## config.mk

```make
export PLATFORM = asap7
export DESIGN_NAME = avalon_st_pkt_source
export DESIGN_NICKNAME = d
export VERILOG_FILES = /design/src/rtl/avalon_st_pkt_source_pkg.sv /design/src/rtl/avalon_sync_fifo.sv /design/src/rtl/avalon_st_pkt_source.sv
export SDC_FILE = /design/constraint.sdc
export NUM_CORES = 1
export LEC_CHECK = 0
export ABC_AREA = 1
export BUFFER_PORTS_ARGS = -buffer_cell BUFx4_ASAP7_75t_R
export CAP_MARGIN = 10
export CORE_MARGIN = 1
export CORE_UTILIZATION = 25
export CORNER = WC
export DETAILED_ROUTE_END_ITERATION = 7
export MAX_ROUTING_LAYER = M5
export PLACE_DENSITY = 0.37
export SLEW_MARGIN = 20
export SYNTH_ARGS = -nofsm -noshare
export SYNTH_HDL_FRONTEND = slang
export SYNTH_SLANG_ARGS = --single-unit
```

## constraint.sdc

```tcl
# times in ps, capacitances in fF
create_clock -name clk -period 1070 [get_ports clk]
set_input_delay 321 -clock clk [delete_from_list [all_inputs] [get_ports clk]]
set_output_delay 321 -clock clk [all_outputs]
set_load 5 [all_outputs]
```

## src/rtl/avalon_st_pkt_source_pkg.sv

```systemverilog
// Shared definitions for the Avalon-ST packet source: FSM encodings and a
// constant-function log2 used to size pointers and counters.
package avalon_st_pkt_source_pkg;

  localparam logic [0:0] ST_IDLE = 1'b0;
  localparam logic [0:0] ST_SEND = 1'b1;

  // Ceiling log2, usable in parameter expressions.
  function automatic int clog2(input int value);
    int r;
    int v;
    r = 0;
    v = value - 1;
    while (v > 0) begin
      r = r + 1;
      v = v >> 1;
    end
    return r;
  endfunction

endpackage

```

## src/rtl/avalon_sync_fifo.sv

```systemverilog
// Single-clock FIFO with a combinational head read. A write that coincides
// with a pop is accepted even when full, since the pop frees the slot.
module avalon_sync_fifo
  import avalon_st_pkt_source_pkg::*;
#(
  parameter int DATA_W = 8,
  parameter int DEPTH  = 16,
  parameter int CNT_W  = clog2(DEPTH + 1)
) (
  input  logic              clk,
  input  logic              resetn,
  input  logic              wr_en,
  input  logic [DATA_W-1:0] wr_data,
  input  logic              rd_en,
  output logic [DATA_W-1:0] rd_data,
  output logic [CNT_W-1:0]  count,
  output logic              full
);

  localparam int PTR_W = clog2(DEPTH);

  logic [DATA_W-1:0] mem [DEPTH];
  logic [PTR_W-1:0]  wr_ptr;
  logic [PTR_W-1:0]  rd_ptr;
  logic              empty;
  logic              do_rd;
  logic              do_wr;

  assign empty   = (count == '0);
  assign full    = (count == CNT_W'(DEPTH));
  assign do_rd   = rd_en && !empty;
  assign do_wr   = wr_en && (!full || do_rd);
  assign rd_data = mem[rd_ptr];

  // Storage needs no reset: a slot is only read after it has been written.
  always_ff @(posedge clk) begin
    if (do_wr) begin
      mem[wr_ptr] <= wr_data;
    end
  end

  // DEPTH is a power of two, so the pointers wrap by natural overflow.
  always_ff @(posedge clk or negedge resetn) begin
    if (!resetn) begin
      wr_ptr <= '0;
      rd_ptr <= '0;
      count  <= '0;
    end else begin
      if (do_wr) begin
        wr_ptr <= wr_ptr + PTR_W'(1);
      end
      if (do_rd) begin
        rd_ptr <= rd_ptr + PTR_W'(1);
      end
      count <= count + CNT_W'(do_wr) - CNT_W'(do_rd);
    end
  end

endmodule

```

## src/rtl/avalon_st_pkt_source.sv

```systemverilog
// Avalon-ST packet source (ready latency 0): streams pkt_len words from the
// internal FIFO as one sop/eop framed packet per accepted start.
module avalon_st_pkt_source
  import avalon_st_pkt_source_pkg::*;
#(
  parameter int DATA_W = 8,
  parameter int DEPTH  = 16,
  parameter int CNT_W  = clog2(DEPTH + 1)
) (
  input  logic              clk,
  input  logic              resetn,
  input  logic              wr_en,
  input  logic [DATA_W-1:0] wr_data,
  output logic              full,
  output logic [CNT_W-1:0]  count,
  input  logic              start,
  input  logic [CNT_W-1:0]  pkt_len,
  output logic              busy,
  output logic              done,
  output logic              valid,
  input  logic              ready,
  output logic [DATA_W-1:0] data,
  output logic              sop,
  output logic              eop,
  output logic [0:0]        state_dbg
);

  // Handshake: a beat moves on a rising edge with valid && ready. Once valid
  // rises, valid/data/sop/eop are frozen until that beat has moved.

  logic [0:0]        state;
  logic [CNT_W-1:0]  remaining;
  logic [DATA_W-1:0] head;
  logic              accept;
  logic              xfer;
  logic              pop;

  assign state_dbg = state;

  // The length check against count is what rules out FIFO underrun.
  assign accept = (state == ST_IDLE) && start &&
                  (pkt_len != '0) && (pkt_len <= count);
  assign xfer   = (state == ST_SEND) && valid && ready;
  assign pop    = accept || (xfer && !eop);

  avalon_sync_fifo #(
    .DATA_W (DATA_W),
    .DEPTH  (DEPTH),
    .CNT_W  (CNT_W)
  ) u_fifo (
    .clk     (clk),
    .resetn  (resetn),
    .wr_en   (wr_en),
    .wr_data (wr_data),
    .rd_en   (pop),
    .rd_data (head),
    .count   (count),
    .full    (full)
  );

  always_ff @(posedge clk or negedge resetn) begin
    if (!resetn) begin
      state     <= ST_IDLE;
      remaining <= '0;
      valid     <= 1'b0;
      sop       <= 1'b0;
      eop       <= 1'b0;
      data      <= '0;
      busy      <= 1'b0;
      done      <= 1'b0;
    end else begin
      done <= 1'b0;
      case (state)
        ST_IDLE: begin
          if (accept) begin
            remaining <= pkt_len;
            data      <= head;
            valid     <= 1'b1;
            sop       <= 1'b1;
            eop       <= (pkt_len == CNT_W'(1));
            busy      <= 1'b1;
            state     <= ST_SEND;
          end
        end
        ST_SEND: begin
          if (xfer) begin
            if (eop) begin
              valid <= 1'b0;
              sop   <= 1'b0;
              eop   <= 1'b0;
              busy  <= 1'b0;
              done  <= 1'b1;
              state <= ST_IDLE;
            end else begin
              // remaining counts the beat on the bus, so 2 means the next one is last.
              data      <= head;
              sop       <= 1'b0;
              eop       <= (remaining == CNT_W'(2));
              remaining <= remaining - CNT_W'(1);
            end
          end
        end
      endcase
    end
  end

endmodule

```

==> flow_summary.ini, run 1 <==
[run_status]
status = finished clean

[setup_path]
crit_cells = 15
cp_data_required_time_ps = 1140
path_cells = BUFx4, NAND2x1, NAND2x1, OAI21x1, INVx1, NAND2x1, AOI21x1, AOI21x1, INVx1, NOR2x1, FAx1, INVx1, OA21x2, AO21x1, XOR2x2
r2r_end = u_fifo.count[4]
crit_slowest_cell = AOI21x1
reg2reg_slack_ps = 369
r2r-start = u_fifo.count[1]
crit_buf_inv = 4
critPathArrivalTime_ps = 856
critical_path_class = in -> reg
worstSetupStartpoint = pkt_len[3]
start_kind = primary input
worstPathMaxFanout = 10
slowest_delay_ps = 86
cp-endpoint = u_fifo.count[4]
crit_family = compound AO/OA/AOI/OAI gates
r2r_cells = 14
end_kind = flop

[global_route]
grt_pass1_vias = 7193
grt_remaining_overflow = 0
track_usage_pct = 8.91
grt_max_degree = 34
grt_pass1_wl_microns = 4590

[logic_synthesis]
syn-mean-instance-area_sq_um = 0.130
ys_seq_elements = 159
yosys.area.top_type = DFFHQNx1
synth_warnings = 1
syn_area_sq_um = 120
synth_top_cell_area_share_pct = 31.1
synthDistinctLibCells = 31
syn_inst = 924
ys_top_cells_by_area = DFFHQNx1 (31%), OAI21x1 (23%), DFFASRHQNx1 (9.8%)
synth.yosys.seq_area_share_pct = 40.8

[drt]
totalWireLength_microns = 3110
drtIter0Drc = 140
drc = 0
avgViaCountPerCell = 6.94
vias = 8004
routedWlPerCell_microns = 2.70
ant_nets = 0
dr.pass1.iters = 5

[clock_network]
cts_root_buf = BUFx8
insertion_delay_ps = 116
cts_hold_buf = 0
cts_setup_buffers = 0
cts_made_buffers = 17
cts.sinks = 159
cts_tree = done
cts_resized = 0
clock_tree.buffer_depth = 2
clkTransAtPathRegs_ps = 19
cts_max_level = 4

[floorplanning]
rows = 80
die_x_microns = 23.9
start_util_pct = 25.4
ios = 38
fp.dieH_microns = 23.9
die-area_sq_um = 572
core_area_sq_um = 472

[power]
switching_share_pct = 39.1
seqPwrFrac_pct = 33.7
ir_drop_uv = 1970
switchingPower_uw = 351
p_clk_share_pct = 18.6
comb_power_share_pct = 47.7
power_density_nw_per_um2 = 6680
leakagePower_nw = 1410
power.internal_uw = 547

[worst_hold_path]
min_path_type = reg -> reg

[timing]
tightest_slew_ps = 217
fin_skew_ps = 9.44
relSlewSlack_pct = 32.3
fmax_mhz = 1270
slew_viol_final = 0
finalCriticalPeriod_ps = 785
tns_ps = 0
finalHoldViolCount = 0
rsz0062_at_grt = false
min_period_over_period_pct = 73.4
setup_viol = 0

[placed_design]
hpwlAfterDp_microns = 2080
dpl.cell_count = 1119
portBuffers = 37
place_congestion = 0.571
dpl_cell_area_sq_um = 127

[final_layout]
fin_cells = 1153
final_cell_area_sq_um = 135
n_antenna_cell = 0
fin_nets = 999
filler_cell_count = 2189
syn_to_final_growth_pct = 12.1
drive_gt1_share_pct = 21.8

[job]
drv_cap = 0
power groups by stage:
stage / sequential, mW / clock [mW] / combinational [mW]
final: 0.303 / 0.167 / 0.429
after global routing: 0.308 / 0.175 / 0.457
after CTS: 0.304 / 0.170 / 0.435
after detailed placement: 0.308 / 0 / 0.434
after global placement: 0.308 / 0 / 0.434
after floorplan: 0.296 / 0 / 0.373
synthesized netlist by cell type (all sizes together):
master,instances
OA211,8
AND3,4
TIEHI,1
AND2,13
NOR2,36
AO22,2
OA21,73
AO21,41
FA,1
DFFHQN,128
OAI21,237
NAND3,4
DFFASRHQN,31
AOI22,4
XNOR2,1
AO221,24
OAI22,2
AOI21,11
XOR2,9
INV,180
BUF,55
NAND2,56
AO32,2
AND5,1
metrics by stage:
step | setup slack, ps | hold slack (ps) | util (%) | total power [mW]
final | 285 | 76.0 | 28.5 | 0.899
after CTS | 285 | 77.2 | 28.5 | 0.909
after global placement | 183 | 76.2 | 26.9 | 0.742
after global routing | 261 | 78.4 | 28.5 | 0.940
after floorplan | 220 | 72.8 | - | 0.669
after detailed placement | 176 | 77.0 | 26.9 | 0.742
cell usage in the layout, fill, tap and decap left out, types with 11 or more instances in the layout:
cell type	n
BUFx4	37
OAI21x1	237
INVx1	171
DFFASRHQNx1	31
AND2x2	12
OA21x2	73
AO21x1	41
DFFHQNx1	128
TIEHIx1	31
BUFx16f	16
NOR2x1	33
NAND2x1	51
AOI21x1	11
BUFx2	23
AO221x1	24
cell type report:
| cell class | count | area (sq um) | share of cell area [%] |
|---|---|---|---|
| clock buffers | 30 | 7.12 | 5.28 |
| flip-flops and latches | 159 | 49.1 | 36.4 |
| inverters | 180 | 8.03 | 5.96 |
| repair buffers | 62 | 5.80 | 4.31 |
| clock inverters | 2 | 0.146 | 0.108 |
| well taps | 160 | 4.67 | 3.46 |
| tie cells | 31 | 1.36 | 1.01 |
| multi-input cells | 529 | 58.5 | 43.4 |
per-layer routing:
layer / routed length (microns) / track usage [%] / up-vias
M1: - / - / 3108
M3: 1490 / 13.4 / 208
M2: 1410 / 16.7 / 4645
M6: 0 / - / 0
M5: 75 / 1.84 / 0
M7: 0 / - / -
M4: 132 / 1.50 / 43
state kept, by name (all words and copies together) (netlist names):
signal	count
u_fifo.count	5
remaining	5
valid	1
done	1
u_fifo.mem	128
data	8
eop	1
sop	1
state_dbg	1
u_fifo.rd_ptr	4
u_fifo.wr_ptr	4
logic make-up (layout without fill, tap and decap cells):
family	count (synthesis)	after routing	share of synthesized area (%)
buffers and inverters	235	274	10.4
other	1	31	0.0364
AO/OA/AOI/OAI	404	404	38.1
AND/OR/NAND/NOR	114	114	9.11
XOR/XNOR	10	10	1.33
flip-flops	159	159	40.8
adder cells (fa/ha/maj)	1	1	0.170
worst min-delay path by stage:
stage               cells after the start  slack [ps]             start                to
global placement                        1          76  u_fifo.mem[4][3]  u_fifo.mem[4][3]
floorplan                               1          73  u_fifo.mem[5][7]  u_fifo.mem[5][7]
detailed placement                      1          77  u_fifo.mem[4][7]  u_fifo.mem[4][7]
finish                                  1          76  u_fifo.mem[4][3]  u_fifo.mem[4][3]
CTS                                     1          77  u_fifo.mem[4][7]  u_fifo.mem[4][7]
global route                            1          78  u_fifo.mem[5][7]  u_fifo.mem[5][7]
Power figures use the tool's default switching activity.
==> inputs of run 2 (changes only) <==
--- a/config.mk
+++ b/config.mk
@@ -13,7 +13,7 @@
 export CORNER = WC
 export DETAILED_ROUTE_END_ITERATION = 7
 export MAX_ROUTING_LAYER = M5
-export PLACE_DENSITY = 0.37
+export PLACE_DENSITY = 0.39
 export SLEW_MARGIN = 20
 export SYNTH_ARGS = -nofsm -noshare
 export SYNTH_HDL_FRONTEND = slang
==> constraint.sdc (replaced) <==
# times in ps, capacitances in fF
create_clock -name clk -period 655 [get_ports clk]
set_input_delay 196.5 -clock clk [delete_from_list [all_inputs] [get_ports clk]]
set_output_delay 196.5 -clock clk [all_outputs]
set_load 5 [all_outputs]
==> run 2 against run 1 <==
- utilization rose by 1.1 points
- combinational power increased by 69%
- count of clock-buffer cells in the layout fell by 4
- largest cell class unchanged
==> flow_summary.ini, run 2 (synthesis results as in run 1) <==
[power]
p_clk_share_pct = 20.2
power_density_nw_per_um2 = 10800
switching_share_pct = 38.5
seqPwrFrac_pct = 32.2
leakagePower_nw = 1540
power.internal_uw = 932
switchingPower_uw = 585
ir_drop_uv = 4260
comb_power_share_pct = 47.6

[global_route]
grt_pass1_wl_microns = 4470
grt_max_degree = 35
grt_remaining_overflow = 0
track_usage_pct = 8.57
grt_pass1_vias = 7164

[final_layout]
fin_nets = 1034
regMostFlops = u_fifo.mem
syn_to_final_growth_pct = 16.4
fin_util_pct = 29.6
drive_gt1_share_pct = 24.9
final_common_cell = OAI21x1
largest_reg_flops = 128
mostFrequentLayoutCells = OAI21x1 (237), INVx1 (170), DFFHQNx1 (128)
n_antenna_cell = 0
reg_top3 = u_fifo.mem: 128 flops, data: 8 flops
filler_cell_count = 2170

[worst_hold_path]
min_path_type = reg -> reg

[timing]
min_period_over_period_pct = 95.3
relSlewSlack_pct = 26.3
slew_viol_final = 0
holdWs_ps = 75.5
fin_skew_ps = 11.2
fmax_mhz = 1600
setup_viol = 0
finalHoldViolCount = 0
rsz0062_at_grt = false
tightest_slew_ps = 236
finalCriticalPeriod_ps = 624

[placed_design]
portBuffers = 37
hpwlAfterDp_microns = 2120
place_congestion = 0.582

[clock_network]
clkTransAtPathRegs_ps = 20
cts_made_buffers = 17
cts_max_level = 4
cts_setup_buffers = 0
clock_tree.buffer_depth = 2
cts_tree = done
cts_resized = 0
cts_root_buf = BUFx8
cts.sinks = 159
cts_hold_buf = 0
insertion_delay_ps = 117

[drt]
drc = 0
routedWlPerCell_microns = 2.53
dr.pass1.iters = 4
vias = 8041
ant_nets = 0
avgViaCountPerCell = 6.77
totalWireLength_microns = 3000
drtIter0Drc = 159

[setup_path]
critPathArrivalTime_ps = 428
path_cells = BUFx2, NAND2x1, NOR2x1, AND2x2, BUFx4
cp_data_required_time_ps = 459
end_kind = output port
worstPathMaxFanout = 6
slowest_delay_ps = 110
crit_slowest_cell = DFFASRHQNx1
critical_path_class = reg -> out
start_kind = flop

[floorplanning]
die-area_sq_um = 572
die_x_microns = 23.9
rows = 80
fp.dieH_microns = 23.9
core_area_sq_um = 472
start_util_pct = 25.4
ios = 38

[run_status]
status = finished clean

[job]
drv_cap = 0
run 2: cell types whose count changed in the layout (fill, tap and decap cells not counted), sizes merged:
cell / delta
INV: +4
BUF: +31
run 2: metal layers:
layer	track usage [%]	part of all wire (%)	routed length, microns	up-vias
M6	-	0	0	0
M4	1.86	4.5	134	30
M5	1.24	1.1	34	0
M1	-	-	-	3178
M7	-	0	0	-
M3	13.0	49	1480	179
M2	16.0	45	1360	4654
run 2: worst paths after layout:
path | cells past startpoint | from | slack (ps) | endpoint
max in group asynchronous | 1 | resetn | 502 | data[4]
max reg2reg | 12 | u_fifo.count[4] | 80 | u_fifo.mem[15][7]
min reg2reg | 1 | u_fifo.mem[6][0] | 76 | u_fifo.mem[6][0]
min in group asynchronous | 1 | resetn | 96 | remaining[1]
min | 1 | u_fifo.mem[6][0] | 76 | u_fifo.mem[6][0]
max | 5 | u_fifo.count[1] | 31 | full
run 2: through the flow:
stage / cells / setup WS (ps) / instance area (sq um) / TNS, ps / power, mW
final: 1188 / 30.9 / 140 / 0 / 1.52
after floorplan: 954 / -52.1 / 122 / -52.1 / 1.09
after detailed placement: 1149 / -13.8 / 131 / -318 / 1.23
after global placement: 1141 / -10.7 / 130 / -291 / 1.23
after CTS: 1181 / 2.55 / 139 / 0 / 1.53
after global routing: 1188 / 9.40 / 140 / 0 / 1.58
run 2: critical path, delay by kind of cell (launching register included):
| family | cells | cell delay, ps |
|---|---|---|
| flip-flops | 1 | 110 |
| buffers and inverters | 2 | 108 |
| AND/OR/NAND/NOR | 3 | 96 |
run 2: power groups by stage:
| stage | clock [mW] | sequential (mW) | combinational (mW) |
|---|---|---|---|
| 3_5_place_dp | 0 | 0.498 | 0.730 |
| 3_3_place_gp | 0 | 0.499 | 0.727 |
| 6_report | 0.306 | 0.489 | 0.723 |
| 5_1_grt | 0.319 | 0.496 | 0.769 |
| 4_1_cts | 0.310 | 0.492 | 0.731 |
| 2_1_floorplan | 0 | 0.484 | 0.611 |
run 2: area by class of cell:
cell class,instances,area [sq um],share of cell area (%)
Clock buffer,26,7.67,5.48
Inverter,180,8.08,5.77
Tap cell,160,4.67,3.34
Multi-Input combinational cell,529,58.8,42.0
Clock inverter,6,0.598,0.427
Timing Repair Buffer,97,9.70,6.93
Sequential cell,159,49.1,35.1
Tie cell,31,1.36,0.969
==> inputs of run 3 (changes only) <==
--- a/config.mk
+++ b/config.mk
@@ -13,7 +13,7 @@
 export CORNER = WC
 export DETAILED_ROUTE_END_ITERATION = 7
 export MAX_ROUTING_LAYER = M5
-export PLACE_DENSITY = 0.39
+export PLACE_DENSITY = 0.46
 export SLEW_MARGIN = 20
 export SYNTH_ARGS = -nofsm -noshare
 export SYNTH_HDL_FRONTEND = slang
==> run 3 against run 2 <==
- non-clock buffer count decreased by 8
- total power about the same
- critical path depth unchanged
- cell area is 0.79% lower
- combinational power fell by 1%
- critical endpoint unchanged
- highest routed layer unchanged
==> flow_summary.ini, run 3 (synthesis results as in run 1) <==
[timing]
rsz0062_at_grt = false
finalCriticalPeriod_ps = 621
relSlewSlack_pct = 33.1
finalHoldViolCount = 0
tightest_slew_ps = 214
slew_viol_final = 0
holdWs_ps = 75.5
fin_skew_ps = 9.39
min_period_over_period_pct = 94.8
setup_ws_ps = 33.9
fmax_mhz = 1610
setup_viol = 0

[global_route]
busiest_layer = M2
grt_pass1_wl_microns = 4300
m4_usage_pct = 1.70
grtUsagem3_pct = 12.6
grt_remaining_overflow = 0
track_usage_pct = 8.16
grt_util_m2_pct = 15.2
grt_max_degree = 35
grt_pass1_vias = 7140

[drt]
ant_nets = 0
vias = 8079
totalWireLength_microns = 2890
avgViaCountPerCell = 6.85
routedWlPerCell_microns = 2.45
drtIter0Drc = 114
drc = 0
dr.pass1.iters = 3

[clock_network]
clock_tree.buffer_depth = 2
cts_tree = done
cts_made_buffers = 17
cts_max_level = 4
cts_resized = 0
cts_root_buf = BUFx8
cts_hold_buf = 0
insertion_delay_ps = 115
clkTransAtPathRegs_ps = 20
cts.sinks = 159

[power]
p_clk_share_pct = 20.4
seqPwrFrac_pct = 32.5
power_mw = 1.52
ir_drop_uv = 3380
comb_power_share_pct = 47.0
switching_share_pct = 37.9
leakagePower_nw = 1520
switchingPower_uw = 576
power.internal_uw = 941
power_density_nw_per_um2 = 10900

[setup_path]
worstPathMaxFanout = 6
reg2reg_slack_ps = 68
critical_path_class = reg -> out
end_kind = output port
cp_data_required_time_ps = 459
start_kind = flop
critPathArrivalTime_ps = 425

[floorplanning]
die-area_sq_um = 572
fp.dieH_microns = 23.9
die_x_microns = 23.9
rows = 80
core_area_sq_um = 472
start_util_pct = 25.4
ios = 38

[run_status]
status = finished clean

[worst_hold_path]
min_path_type = reg -> reg

[placed_design]
hpwlAfterDp_microns = 2050
place_ws_ps = -7.94
portBuffers = 37
place_congestion = 0.594

[job]
drv_cap = 0

[final_layout]
fin_util_pct = 29.4
syn_to_final_growth_pct = 15.5
largest_reg_flops = 128
final_common_cell = OAI21x1
mostFrequentLayoutCells = OAI21x1 (237), INVx1 (170), DFFHQNx1 (128)
drive_gt1_share_pct = 24.3
reg_top3 = u_fifo.mem: 128 flops, data: 8 flops
fin_nets = 1026
regMostFlops = u_fifo.mem
n_antenna_cell = 0
run 3: changes by cell type in the layout (fill, tap and decap cells not counted):
cell    change
INVx6       -2
BUFx8       +4
INVx4       -1
BUFx2       +8
BUFx4f     -12
BUFx6f      -3
INVx3       +1
INVx5       -1
BUFx3       -1
BUFx5       -1
run 3: worst paths after layout:
path / end / start / cells past startpoint
max reg2reg: data[3] / u_fifo.rd_ptr[1] / 6
min reg2reg: u_fifo.mem[5][0] / u_fifo.mem[5][0] / 1
max: full / u_fifo.count[1] / 5
min: u_fifo.mem[5][0] / u_fifo.mem[5][0] / 1
min in group asynchronous: sop / resetn / 1
max in group asynchronous: u_fifo.rd_ptr[0] / resetn / 1
run 3: area by class of cell:
cell class / instances / area, sq um
fillers: 2162 / 334
multi-input cells: 529 / 58.8
flip-flops and latches: 159 / 49.1
repair buffers: 89 / 8.40
clock buffers: 29 / 8.21
inverters: 180 / 8.08
well taps: 160 / 4.67
tie cells: 31 / 1.36
clock inverters: 3 / 0.248
run 3: metrics by stage:
stage	cell area [sq um]	TNS, ps	instances
4_1_cts	139	0	1177
6_report	139	0	1180
3_3_place_gp	130	-7.88	1142
2_1_floorplan	122	-52.1	954
3_5_place_dp	130	-9.78	1145
5_1_grt	139	0	1180
run 3: what timing repair did:
| action | in CTS | in global routing |
|---|---|---|
| endpoints found under the setup margin | 0 | 1 |
| hold endpoints to repair | 0 | 0 |
| setup buffers | 0 | 3 |
run 3: routing by layer:
metal | vias up | wire length [microns] | part of all wire, %
M1 | 3163 | - | -
M2 | 4651 | 1280 | 44
M3 | 239 | 1430 | 50
M4 | 26 | 146 | 5.1
M5 | 0 | 24 | 0.83
M6 | 0 | 0 | 0
M7 | - | 0 | 0
run 3: power groups by stage:
stage	clock network [mW]	logic [mW]	registers (mW)
5_1_grt	0.323	0.755	0.501
2_1_floorplan	0	0.611	0.484
4_1_cts	0.315	0.717	0.497
3_5_place_dp	0	0.716	0.503
6_report	0.310	0.714	0.494
3_3_place_gp	0	0.713	0.503
run 3: critical path, cell delays in order (launching register included):
cell,delay [ps]
DFFASRHQNx1,106
BUFx2,58
NAND2x1,34
NOR2x1,24
AND2x2,37
BUFx4,48
